===== config.mk =====
export PLATFORM = asap7
export DESIGN_NAME = led_chaser
export DESIGN_NICKNAME = d
export VERILOG_FILES = /design/src/rtl/led_chaser_pkg.sv /design/src/rtl/led_chaser_tick_prescaler.sv /design/src/rtl/led_chaser.sv
export SDC_FILE = /design/constraint.sdc
export NUM_CORES = 1
export LEC_CHECK = 0
export BUFFER_PORTS_ARGS = -buffer_cell BUFx2_ASAP7_75t_R
export CAP_MARGIN = 20
export CORE_MARGIN = 1
export CORE_UTILIZATION = 24
export CORNER = TC
export DETAILED_ROUTE_END_ITERATION = 10
export REMOVE_ABC_BUFFERS = 1
export SETUP_SLACK_MARGIN = 5.0
export SYNTH_ARGS = -nofsm -noshare
export SYNTH_HDL_FRONTEND = slang
export SYNTH_SLANG_ARGS = --single-unit

===== constraint.sdc =====
# times in ps, capacitances in fF
create_clock -name clk -period 350 [get_ports clk]
set_clock_uncertainty 10 [all_clocks]
set_input_delay 17.5 -clock clk [delete_from_list [all_inputs] [get_ports clk]]
set_output_delay 17.5 -clock clk [all_outputs]
set_load 0.5 [all_outputs]

===== src/rtl/led_chaser_pkg.sv =====
// Shared definitions for the LED sequencer: pattern mode encodings.
package led_chaser_pkg;

    typedef enum logic [1:0] {
        MODE_ROTATE = 2'b00,
        MODE_BOUNCE = 2'b01,
        MODE_FILL   = 2'b10,
        MODE_HOLD   = 2'b11
    } mode_t;

endpackage


===== src/rtl/led_chaser_tick_prescaler.sv =====
// Clock-enable prescaler: emits a one-cycle step every div+1 enabled cycles.
module tick_prescaler #(
    parameter int DIV_W = 6
) (
    input  logic             clk,
    input  logic             rst,
    input  logic             en,
    input  logic [DIV_W-1:0] div,
    output logic             step
);

    logic [DIV_W-1:0] cnt;

    // >= rather than == so lowering div mid-count steps at once instead of wrapping
    assign step = en && (cnt >= div);

    always_ff @(posedge clk or posedge rst) begin
        if (rst) begin
            cnt <= '0;
        end else if (!en || step) begin
            cnt <= '0;
        end else begin
            cnt <= cnt + DIV_W'(1);
        end
    end

endmodule


===== src/rtl/led_chaser.sv =====
// Parametrised LED sequencer: rotate, bounce, fill-bar and hold patterns
// stepped at a programmable rate from a clock-enable prescaler.
module led_chaser
    import led_chaser_pkg::*;
#(
    parameter  int N_LEDS = 4,
    parameter  int DIV_W  = 6,
    localparam int POS_W  = $clog2(N_LEDS)
) (
    input  logic              clk,
    input  logic              rst,
    input  logic              en,
    input  logic              dir,
    input  logic [1:0]        mode,
    input  logic [DIV_W-1:0]  div,
    output logic [N_LEDS-1:0] leds,
    output logic [POS_W-1:0]  pos,
    output logic              tick
);

    localparam logic [POS_W-1:0] LAST = POS_W'(N_LEDS - 1);

    logic             step;
    logic             bdir;
    logic             bounce_up;
    mode_t            mode_in;
    mode_t            mode_q;
    logic [POS_W-1:0] pos_up;
    logic [POS_W-1:0] pos_dn;

    tick_prescaler #(
        .DIV_W(DIV_W)
    ) u_prescaler (
        .clk (clk),
        .rst (rst),
        .en  (en),
        .div (div),
        .step(step)
    );

    assign mode_in = mode_t'(mode);

    always_comb begin
        pos_up    = (pos == LAST) ? '0 : pos + POS_W'(1);
        pos_dn    = (pos == '0) ? LAST : pos - POS_W'(1);
        // dir seeds the sweep only on the step that enters bounce
        bounce_up = (mode_in == MODE_BOUNCE && mode_q != MODE_BOUNCE) ? dir : bdir;
    end

    always_ff @(posedge clk or posedge rst) begin
        if (rst) begin
            pos    <= '0;
            mode_q <= MODE_ROTATE;
            bdir   <= 1'b1;
            tick   <= 1'b0;
        end else begin
            tick <= step;
            if (step) begin
                mode_q <= mode_in;
                case (mode_in)
                    MODE_ROTATE, MODE_FILL: pos <= dir ? pos_up : pos_dn;
                    MODE_BOUNCE: begin
                        if (bounce_up) begin
                            if (pos == LAST) begin
                                bdir <= 1'b0;
                                pos  <= LAST - POS_W'(1);
                            end else begin
                                bdir <= 1'b1;
                                pos  <= pos + POS_W'(1);
                            end
                        end else begin
                            if (pos == '0) begin
                                bdir <= 1'b1;
                                pos  <= POS_W'(1);
                            end else begin
                                bdir <= 1'b0;
                                pos  <= pos - POS_W'(1);
                            end
                        end
                    end
                    MODE_HOLD: pos <= pos;
                endcase
            end
        end
    end

    always_comb begin
        leds = '0;
        for (int unsigned i = 0; i < N_LEDS; i++) begin
            if (mode_q == MODE_FILL) begin
                leds[i] = (i <= 32'(pos));
            end else begin
                leds[i] = (i == 32'(pos));
            end
        end
    end

endmodule


# Word-level counts from Yosys, hierarchy flattened
# Index checks and enable logic that the tools add are counted.
dict set report word_totals {
  register_bits 12
  in_bits 12
  output_inout_bits 7
  elab_cells 47
}
dict set report classes {
  addsub 3
  order_cmp 4
  n_eq_ne 9
  muxes 16
  bitwise_logic 1
  reduce_logical 9
}
# cell count
set ops {}
lappend ops {{2-to-1 mux 2 bit} 6}
lappend ops {{== test 2 bit (second input constant)} 4}
lappend ops {{2-to-1 mux 1 bit} 8}
lappend ops {{adder 6 x 1 -> 6 bit (second input constant)} 1}
lappend ops {{greater-or-equal comparator 6 bit} 1}
lappend ops {{2-to-1 mux 6 bit} 1}
lappend ops {{== test 2 bit (first input constant)} 2}
lappend ops {{<= comparator 2 bit (first input constant)} 2}
lappend ops {{zero test 2 bit} 2}
lappend ops {{case mux 2 bit (2 select lines)} 1}
lappend ops {{AND reduction 2 bit} 2}
lappend ops {{adder 2 x 1 -> 2 bit (second input constant)} 1}
lappend ops {{== test 1 x 2 -> 1 bit (first input constant)} 1}
lappend ops {{== test 2 x 1 -> 1 bit (second input constant)} 1}
lappend ops {{<= comparator 1 x 2 -> 1 bit (first input constant)} 1}
lappend ops {{logical AND 1 bit} 2}
lappend ops {{!= test 2 x 1 -> 1 bit (second input constant)} 1}
lappend ops {{OR reduction 2 bit} 1}
lappend ops {{subtractor 2 x 1 -> 2 bit (second input constant)} 1}
lappend ops {{zero test 1 bit} 1}
lappend ops {{logical OR 1 bit} 1}
lappend ops {{inverter 1 bit} 1}

# Longest topological paths before layout
# Gate-level depths: netlist of the first run.
dict set report depth {
  word_depth 5
  mapped_depth 6
  depth_no_buf 5
}

# Cells and area by module
# From an unflattened synthesis of the first run, not the netlist that was laid out.
dict set report hier_totals {
  cells_unflattened 85
  hier_area_um2 11.781
}
# module instances cells_each area_each_um2 seq_area_each_um2
set modules_own_cells {}
lappend modules_own_cells {led_chaser 1 50 6.255 2.274}
lappend modules_own_cells {tick_prescaler 1 35 5.526 2.274}

# Least setup slack after synthesis of the first run
# OpenSTA, ideal clock, no wires.
dict set report synth_path {
  kind {register to register}
  from {reg u_prescaler.cnt[0]}
  to {reg mode_q[0]}
  setup_ps 18.8
  t_arrival_ps 242.9
  required_ps 321.2
  path_slack_ps 78.3
  path_stages_with_launch 6
  path_buffers 0
  period_less_slack_ps 271.7
  path_cell_list {DFFASRHQNx1 > AO222x2 > OA211x2 > OAI21x1 > AO21x1 > OA21x2}
}
dict set report synth_between {
  elab_chain_cells 2
}
# element line
set synth_lines {}
lappend synth_lines {{from (decl)} led_chaser_tick_prescaler.sv:12} ;# logic [DIV_W-1:0] cnt;
lappend synth_lines {{from (signal assigned)} led_chaser_tick_prescaler.sv:23} ;# cnt <= cnt + DIV_W'(1);
lappend synth_lines {{greater-or-equal comparator 6 bit} led_chaser_tick_prescaler.sv:15} ;# assign step = en && (cnt >= div);
lappend synth_lines {{logical AND 1 bit} led_chaser_tick_prescaler.sv:15}
lappend synth_lines {{to (signal assigned)} led_chaser.sv:59} ;# mode_q <= mode_in;
lappend synth_lines {{to (decl)} led_chaser.sv:27} ;# mode_t mode_q;
# No other way between the ends.
# A chain may end at the register's enable or synchronous reset.

# Worst setup path after layout of the first run
dict set report layout_path {
  from {reg u_prescaler.cnt[0]}
  to {reg mode_q[1]}
}
# The elaborated chain is that of the path after synthesis.

==> impl_metrics.ini, run 1 <==
[job]
maxCapViolations = 0

[pwr]
power.net_switching_uw = 57.7
internal-power_uw = 102
power.share.switching_pct = 36.1
fin_total_pwr_uw = 160
total_leakage_power_uw = 0.0107
pwr-share-comb_pct = 47.7
clock_power_share_pct = 19.8
cellPowerDensity_nw_per_um2 = 10000
seq_power_share_pct = 32.6
irDropWorstVdd_uv = 1750

[critical_path]
worst_setup_path_end_kind = register
arrival_ps = 302
critical_path.startpoint_type = register
critical_path_depth = 5
max_stage_delay_ps = 79
cp_cell_sequence = AO222x2 -> OA211x2 -> OAI21x1 -> AO21x1 -> OA21x2
critPathKind = register to register
path_max_fanout = 8
path_delay_family = compound AO/OA/AOI/OAI gates
r2r.worst_path.cells = 5
critical_path_buf_inv_count = 0
timing.critical_path.required_ps = 364
slowest_stage = DFFASRHQNx1

[yosys]
count_of_distinct_cell_types_in_the_synthesized_netlist = 27
average_instance_area_after_synthesis_um2 = 0.129
synth-warning-count = 1
post_synthesis_cell_count = 94
number_of_synthesized_register_bits = 12
synth-seq-area-share_pct = 37.5
netlist_area_before_placement_um2 = 12.1

[sta]
timing.hold.ws_ps = 2.72
report.final.slew_viol_count = 0
finalSetupTns_ps = 0
max_clock_freq_mhz = 3470
final-hold-violation-count = 0
final-setup-viol-count = 0
max_slew.worst_pin.slew_ps = 105
rsz0062_at_grt = no
period_share_pct = 82.3
worst_slew_margin_rel_pct = 67.0
timing.final.crit_period_ps = 288

[routing]
route.vias.total = 915
routed_wl_per_cell_um = 1.25
wl_m2_um = 91
drt_iter0_markers = 29
detail_route.drc_violations = 0
detail-route-antenna-nets = 0
routed-wl-m3_um = 107
routed-wl-m4_um = 23
detail_route.wirelength_um = 225
first_pass_iters = 2
post_drt_via_cell_ratio = 5.08

[worst_hold_path]
hold_path_class = input port to register
hold_path_depth = 2

[floorplanning]
design.portCount = 19
initial_core_util_pct = 24.4
die_w_um = 9.11
floorplan.die.height_um = 9.11
fp.coreArea_um2 = 49.7
floorplan.rows = 26
fp.dieArea_um2 = 82.9

[final_layout]
nNetsFinal = 141
antenna_cells_inserted = 0
layout-drive-gt1-share_pct = 40.6
area_of_all_placed_cells_without_fillers_um2 = 15.9
mostFrequentLayoutCells = BUFx2 (24), INVx1 (14), DFFASRHQNx1 (12), TIEHIx1 (12), AND3x1 (11)
syn_to_final_growth_pct = 31.3
n_fill_cell = 249
layout_commonest_cell = BUFx2

[place]
postPlaceCellArea_um2 = 15.3
detailed_place_hpwl_um = 185
io_buffers = 18
gp_routability_congestion = 0.489

[clock_tree]
cts-root-buf = BUFx2
cts_post_setup_buffers_inserted = 0
cts_resized = 0
numCtsBuffers = 3
tritoncts_num_sinks = 12
h-tree-depth = 1
clkSlewWorstSetupHoldPaths_ps = 23
clk-insertion-delay-late_ps = 41
clock_tree_from_tritoncts = built
cts_max_path_buffers = 2

[grt]
grt_pass1_wl_um = 383
track_usage_pct = 3.70
number_of_global_route_vias_before_repair = 920
maximum_number_of_pins_on_one_net_before_global_route_repair = 13
gr-total-overflow = 0

[outcome]
outcome = finished clean
==> through the flow <==
stage / utilization, % / worst slack, ps / cells
2_1_floorplan: - / 78.3 / 102
3_3_place_gp: 30.8 / 71.3 / 173
3_5_place_dp: 30.8 / 66.5 / 173
4_1_cts: 32.0 / 60.7 / 180
5_1_grt: 32.0 / 55.1 / 180
6_report: 32.0 / 62.0 / 180
==> worst register-to-register path, stage delays in order (launching register included) <==
cell	delay, ps
DFFASRHQNx1	79
AO222x2	50
OA211x2	37
OAI21x1	42
AO21x1	32
OA21x2	21
==> registers in the layout (all words and copies together), names as in the netlist <==
signal	count
u_prescaler.cnt	6
mode_q	2
pos	2
bdir	1
tick	1
==> Yosys cell counts <==
cell / number / share of area, %
OA211x2: 2 / 1.9
AND4x1: 2 / 1.7
AOI21x1: 3 / 2.9
AO21x1: 6 / 4.3
NAND2x1: 4 / 2.9
OA21x2: 4 / 3.4
NOR2x1: 1 / 0.72
NOR2x2: 1 / 1.2
BUFx2: 3 / 1.8
AO222x2: 1 / 1.4
XNOR2x2: 2 / 2.6
INVx1: 14 / 5.1
AOI22x1: 1 / 1.2
MAJx2: 1 / 1.1
AND2x2: 7 / 5.1
OR4x1: 3 / 2.5
OR2x4: 1 / 0.96
AND3x1: 11 / 7.9
TIEHIx1: 1 / 0.36
OAI21x1: 3 / 2.9
OA22x2: 1 / 1.2
OR2x2: 3 / 2.2
AO21x2: 1 / 0.84
DFFASRHQNx1: 12 / 38
XNOR2x1: 1 / 1.4
OR3x1: 3 / 2.2
XOR2x2: 2 / 2.6
==> power by group through the flow <==
stage	Sequential (uW)	Clock (uW)	Combinational [uW]
6_report	52.0	31.5	76.1
3_5_place_dp	52.9	0	76.2
2_1_floorplan	54.8	0	50.6
4_1_cts	51.9	32.1	77.1
5_1_grt	52.9	33.8	80.5
3_3_place_gp	52.6	0	75.5
==> metal layers <==
metal	track usage (%)	up-vias	part of all wire, %
M5	0.859	0	1.3
M7	0	-	0
M1	-	371	-
M4	2.06	6	10
M3	6.94	36	48
M6	0	0	0
M2	8.19	502	40
==> final timing paths <==
path | start | slack, ps | end
setup / recovery | u_prescaler.cnt[0] | 62 | mode_q[1]
hold / removal | mode[0] | 3 | mode_q[0]
setup reg to reg | u_prescaler.cnt[0] | 62 | mode_q[1]
hold reg to reg | u_prescaler.cnt[3] | 71 | u_prescaler.cnt[3]
max in group asynchronous | rst | 272 | bdir
min in group asynchronous | rst | 3 | pos[0]
==> final cells by class <==
cell class	instances	area, um^2	share of cell area, %
Tap cell	52	1.52	9.53
Multi-Input combinational cell	64	6.69	42.1
Timing Repair Buffer	22	1.62	10.2
Sequential cell	12	4.55	28.6
Clock buffer	4	0.394	2.47
Inverter	14	0.612	3.85
Tie cell	12	0.525	3.30
==> logic make-up (layout without fill, tap and decap cells) <==
logic type	after synthesis	in the layout	synth area share, %
and+or+nand+nor	36	36	27.3
other	1	12	0.361
AOI/OAI and AO/OA	22	22	20.1
xor gates and xnor gates	5	5	6.74
DFF	12	12	37.5
buffers and inverters	17	40	6.86
adders and majority gates	1	1	1.08
==> what timing repair did <==
item,in CTS,in global routing
endpoints found under the hold margin,13,0
endpoints found under the setup margin,0,0
hold buffers,3,0
No activity file was read; power rests on OpenSTA's default activity.
==> run 2, diff against run 1 <==
--- a/config.mk
+++ b/config.mk
@@ -5,6 +5,7 @@
 export SDC_FILE = /design/constraint.sdc
 export NUM_CORES = 1
 export LEC_CHECK = 0
+export ABC_AREA = 1
 export BUFFER_PORTS_ARGS = -buffer_cell BUFx2_ASAP7_75t_R
 export CAP_MARGIN = 20
 export CORE_MARGIN = 1
==> constraint.sdc (replaced) <==
# times in ps, capacitances in fF
create_clock -name clk -period 250 [get_ports clk]
set_clock_uncertainty 10 [all_clocks]
set_input_delay 12.5 -clock clk [delete_from_list [all_inputs] [get_ports clk]]
set_output_delay 12.5 -clock clk [all_outputs]
set_load 0.5 [all_outputs]
==> run 2 against run 1 <==
  * First-iteration DRC count is 72% lower
  * Register-to-register slack worse by 54 ps
  * Critical path depth is 2 higher
  * Largest power group unchanged
==> impl_metrics.ini, run 2 <==
[critical_path]
critPathKind = register to register
path_max_fanout = 3
arrival_ps = 259
timing.critical_path.required_ps = 267
critical_path.startpoint_type = register
worst_setup_path_end_kind = register

[sta]
final-setup-viol-count = 0
fin_worst_setup_slack_ps = 7.93
timing.final.crit_period_ps = 242
period_share_pct = 96.8
max_clock_freq_mhz = 4130
worst_slew_margin_rel_pct = 65.7
rsz0062_at_grt = yes
max_slew.worst_pin.slew_ps = 110
report.final.slew_viol_count = 0
final-hold-violation-count = 0

[pwr]
total_leakage_power_uw = 0.0152
irDropWorstVdd_uv = 1940
cellPowerDensity_nw_per_um2 = 10000

[floorplanning]
die_w_um = 9.81
floorplan.die.height_um = 9.81
fp.dieArea_um2 = 96.3
design.portCount = 19
floorplan.rows = 28
initial_core_util_pct = 24.9
fp.coreArea_um2 = 58.8

[clock_tree]
h-tree-depth = 1
clock_tree_from_tritoncts = built
cts_max_path_buffers = 2
clkSlewWorstSetupHoldPaths_ps = 24
tritoncts_num_sinks = 12
numCtsBuffers = 3
clk-insertion-delay-late_ps = 41
cts-root-buf = BUFx2

[yosys]
count_of_distinct_cell_types_in_the_synthesized_netlist = 21
number_of_synthesized_register_bits = 12
synth-seq-area-share_pct = 31.0
synthFlopType = DFFASRHQNx1
average_instance_area_after_synthesis_um2 = 0.131
synth-warning-count = 1
netlist_area_before_placement_um2 = 14.7
yosysTopAreaCell = DFFASRHQNx1
post-synth-top-area-fraction_pct = 31.0
most_common_cell_in_the_synthesized_netlist = NAND2x1
synth.top_cells.by_count = NAND2x1 (17), INVx1 (16), DFFASRHQNx1 (12), NOR2x1 (12), OAI21x1 (11)
synthTopCellsByArea = DFFASRHQNx1 (31%), NAND2x1 (10%), OAI21x1 (8.8%)
post_synthesis_cell_count = 112
synth_async_sr_flop_share_pct = 100

[routing]
drt_iter0_markers = 8
post_drt_via_cell_ratio = 4.76
detail_route.wirelength_um = 243
first_pass_iters = 2
detail_route.drc_violations = 0
routed_wl_per_cell_um = 1.10
route.vias.total = 1052
detail-route-antenna-nets = 0

[final_layout]
fin_util_pct = 34.2
nNetsFinal = 178
seqCellArea_um2 = 4.55
layout_top_registers = u_prescaler.cnt: 6 flops, mode_q: 2 flops, pos: 2 flops
largest_register_ff_count = 6
multi_input_area_um2 = 8.89
layout-drive-gt1-share_pct = 43.0
n_fill_cell = 321
mostFrequentLayoutCells = BUFx2 (26), BUFx3 (17), NAND2x1 (15), INVx1 (15)
registers.top_by_ff_count = u_prescaler.cnt
final_cell_count_no_fill = 221
syn_to_final_growth_pct = 37.2
antenna_cells_inserted = 0
layout_commonest_cell = BUFx2

[worst_hold_path]
hold_path_class = input port to register

[grt]
number_of_global_route_vias_before_repair = 1038
maximum_number_of_pins_on_one_net_before_global_route_repair = 13
grt_pass1_wl_um = 416
gr-total-overflow = 0
track_usage_pct = 3.39

[outcome]
outcome = finished clean

[job]
maxCapViolations = 0

[place]
gp_routability_congestion = 0.501
detailed_place_hpwl_um = 206
dp_cells = 207
detailedPlace.worstSlack_ps = -3.90
io_buffers = 18
## run 2: changes by cell type after synthesis, sizes merged, moves of 4 or more
cell | before | now
NOR2 | 2 | 16
NAND3 | 0 | 6
NAND2 | 4 | 24
OR2 | 4 | 0
AND3 | 11 | 4
OAI21 | 3 | 11
AO21 | 7 | 2
## run 2: final timing paths
path / start / end / slack, ps / cells past startpoint
min in group asynchronous: rst / tick / 15 / 4
min reg2reg: mode_q[0] / mode_q[0] / 62 / 2
min: mode[1] / mode_q[1] / 2 / 4
max reg2reg: u_prescaler.cnt[5] / pos[1] / 8 / 7
max in group asynchronous: rst / bdir / 161 / 4
max: u_prescaler.cnt[5] / pos[1] / 8 / 7
## run 2: area by class of cell
class / count / area share (%)
well taps: 56 / 8.12
inverters: 17 / 3.99
clock buffers: 4 / 1.96
repair buffers: 41 / 16.5
tie cells: 12 / 2.61
flip-flops and latches: 12 / 22.6
multi-input cells: 79 / 44.2
## run 2: stage by stage
stage	area [um^2]	hold slack, ps	power (uW)	TNS, ps
6_report	20.1	2.03	201	0
5_1_grt	20.1	1.54	211	-0.351
4_1_cts	19.6	0.926	202	0
3_5_place_dp	18.7	32.1	156	-6.51
3_3_place_gp	18.7	31.2	155	-6.35
2_1_floorplan	14.6	6.70	124	-90.6
## run 2: power by group
part | switching (uW) | internal [uW]
clock | 19.2 | 25.6
sequential | 7.56 | 50.7
combinational | 52.9 | 45.5
## run 2: critical path, stage by stage, from the launching register on
cell and delay [ps]:
DFFASRHQNx1 76, NAND2x1 24, AND2x2 27, NAND3x1 14
OAI21x1 21, NAND2x2 24, OAI21x1 16, NAND2x2 15
## run 2: cells by family after synthesis
logic type / after synthesis / synth area share [%]
buffers and inverters: 20 / 9.15
AND/OR/NAND/NOR: 58 / 42.9
AO/OA/AOI/OAI: 20 / 15.5
flip-flops: 12 / 31.0
other: 1 / 0.299
XOR/XNOR: 1 / 1.09
## run 2: layer usage
metal / vias to the layer above / global-route usage [%] / routed length [um]
M7: - / 0 / 0
M6: 0 / 0 / 0
M5: 0 / 1.92 / 14
M4: 17 / 1.13 / 11
M3: 32 / 6.44 / 118
M2: 563 / 7.12 / 98
M1: 440 / - / -
## run 2: what timing repair did
action	in CTS	in global routing
endpoints found under the hold margin	16	0
resized for setup	0	4
pin swaps	1	14
endpoints found under the setup margin	3	7
setup buffers	1	4
cloned	0	0
hold buffers	5	0
==> run 3, diff against run 2 <==
--- a/config.mk
+++ b/config.mk
@@ -5,15 +5,13 @@
 export SDC_FILE = /design/constraint.sdc
 export NUM_CORES = 1
 export LEC_CHECK = 0
-export ABC_AREA = 1
-export BUFFER_PORTS_ARGS = -buffer_cell BUFx2_ASAP7_75t_R
+export BUFFER_PORTS_ARGS = -buffer_cell BUFx4_ASAP7_75t_R
 export CAP_MARGIN = 20
 export CORE_MARGIN = 1
 export CORE_UTILIZATION = 24
 export CORNER = TC
 export DETAILED_ROUTE_END_ITERATION = 10
 export REMOVE_ABC_BUFFERS = 1
-export SETUP_SLACK_MARGIN = 5.0
 export SYNTH_ARGS = -nofsm -noshare
 export SYNTH_HDL_FRONTEND = slang
 export SYNTH_SLANG_ARGS = --single-unit
==> run 3 against run 2 <==
  * Critical path type unchanged
  * Register-to-register slack worse by 21 ps
  * Fmax down 8.1%
  * First-iteration DRC count rose to 3.5 times the previous value
  * Critical endpoint unchanged
  * Cell area down 12%
  * The flow now finishes with violations (setup timing)
==> impl_metrics.ini, run 3 (same netlist as run 1, synthesis figures left out) <==
[floorplanning]
die_w_um = 9.11
initial_core_util_pct = 24.4
fp.dieArea_um2 = 82.9
design.portCount = 19
floorplan.die.height_um = 9.11
fp.coreArea_um2 = 49.7
floorplan.rows = 26

[grt]
grt_pass1_wl_um = 395
track_usage_pct = 3.78
gr-total-overflow = 0
number_of_global_route_vias_before_repair = 942
maximum_number_of_pins_on_one_net_before_global_route_repair = 13

[final_layout]
largest_register_ff_count = 6
registers.top_by_ff_count = u_prescaler.cnt
n_fill_cell = 259
seqCellArea_um2 = 4.55
area_of_all_placed_cells_without_fillers_um2 = 17.8
layout-drive-gt1-share_pct = 46.9
mostFrequentLayoutCells = BUFx4 (18), INVx1 (14), BUFx3 (14), DFFASRHQNx1 (12), TIEHIx1 (12)
layout_top_registers = u_prescaler.cnt: 6 flops, mode_q: 2 flops, pos: 2 flops
syn_to_final_growth_pct = 46.8
nNetsFinal = 156
layout_commonest_cell = BUFx4
antenna_cells_inserted = 0
multi_input_area_um2 = 6.69

[place]
io_buffers = 18
detailed_place_hpwl_um = 192
postPlaceCellArea_um2 = 16.7
gp_routability_congestion = 0.500

[pwr]
irDropWorstVdd_uv = 2390
cellPowerDensity_nw_per_um2 = 14100
total_leakage_power_uw = 0.0142
fin_total_pwr_uw = 250

[outcome]
outcome = finished with violations
violated_checks = setup timing

[sta]
final-setup-viol-count = 5
timing.final.crit_period_ps = 263
report.final.slew_viol_count = 0
rsz0062_at_grt = yes
worst_slew_margin_rel_pct = 67.2
timing.hold.ws_ps = 5.60
period_share_pct = 105
max_clock_freq_mhz = 3800
max_slew.worst_pin.slew_ps = 105
final-hold-violation-count = 0
fin_worst_setup_slack_ps = -13.3

[critical_path]
critPathKind = register to register
arrival_ps = 277
timing.critical_path.required_ps = 264
worst_setup_path_end_kind = register
path_max_fanout = 8
critical_path.startpoint_type = register

[routing]
drt_iter0_markers = 28
detail_route.drc_violations = 0
routed_wl_per_cell_um = 1.21
route.vias.total = 997
detail-route-antenna-nets = 0
first_pass_iters = 2
post_drt_via_cell_ratio = 5.11
detail_route.wirelength_um = 235

[clock_tree]
tritoncts_num_sinks = 12
clkSlewWorstSetupHoldPaths_ps = 24
clock_tree_from_tritoncts = built
cts_max_path_buffers = 2
cts_resized = 0
clk-insertion-delay-late_ps = 41
h-tree-depth = 1
numCtsBuffers = 3
cts-root-buf = BUFx2

[worst_hold_path]
hold_path_class = input port to asynchronous set/reset pin

[job]
maxCapViolations = 0
run 3: changes by cell type in the layout (fill, tap and decap cells not counted), sizes merged, moves of 2 or more:
cell,before,now
AND3,4,11
AND4,0,2
AO21,2,7
BUF,45,41
INV,17,14
NAND2,24,4
NAND3,6,0
NOR2,16,2
OA21,2,4
OA211,0,2
OAI21,11,3
OR2,0,4
OR4,0,3
XNOR2,0,3
run 3: what timing repair did:
action                     CTS  global route
setup endpoints to repair    9            10
hold buffers                 4             0
pin swaps                    7             1
setup buffers                1             4
hold endpoints to repair    14             0
run 3: per-stage QoR:
stage          std cells  setup TNS [ps]  util, %  worst slack [ps]
2_1_floorplan        102            -167        -             -21.7
3_3_place_gp         182           -19.5     33.6             -5.21
3_5_place_dp         182           -34.9     33.6             -8.38
4_1_cts              191           -47.4     35.1             -12.9
5_1_grt              195           -90.4     35.8             -17.1
6_report             195           -45.9     35.8             -13.3
run 3: critical path, cell delays in order, from the launching register on:
cell	delay, ps
DFFASRHQNx1	72
AO222x2	46
OA211x2	36
OAI21x1	16
BUFx6f	24
AO21x1	19
OA21x2	21
run 3: report_power, final:
group	total, uW	switching, uW	internal (uW)
sequential	68.9	11.6	57.3
combinational	137	53.6	83.1
clock	44.6	19.0	25.6
run 3: final timing paths:
check | startpoint | to | slack, ps | depth (start not counted)
worst max register to register | u_prescaler.cnt[2] | pos[1] | -13 | 6
worst max-delay path | u_prescaler.cnt[2] | pos[1] | -13 | 6
worst min-delay path | rst | u_prescaler.cnt[2] | 6 | 3
worst min register to register | bdir | bdir | 73 | 2
min in group clk | mode[1] | mode_q[1] | 8 | 3
max in group asynchronous | rst | bdir | 172 | 3
run 3: cell type report:
cell class / instances / area share, %
Clock buffer: 4 / 2.21
Inverter: 14 / 3.44
Multi-Input combinational cell: 64 / 37.6
Sequential cell: 12 / 25.6
Tap cell: 52 / 8.52
Tie cell: 12 / 2.95
Timing Repair Buffer: 37 / 19.7
run 3: layer usage:
metal	up-vias	wire length (um)	GRT usage (%)
M4	5	23	2.16
M3	43	118	7.50
M5	0	0	0.967
M1	401	-	-
M6	0	0	0
M2	548	92	7.75
M7	-	0	0
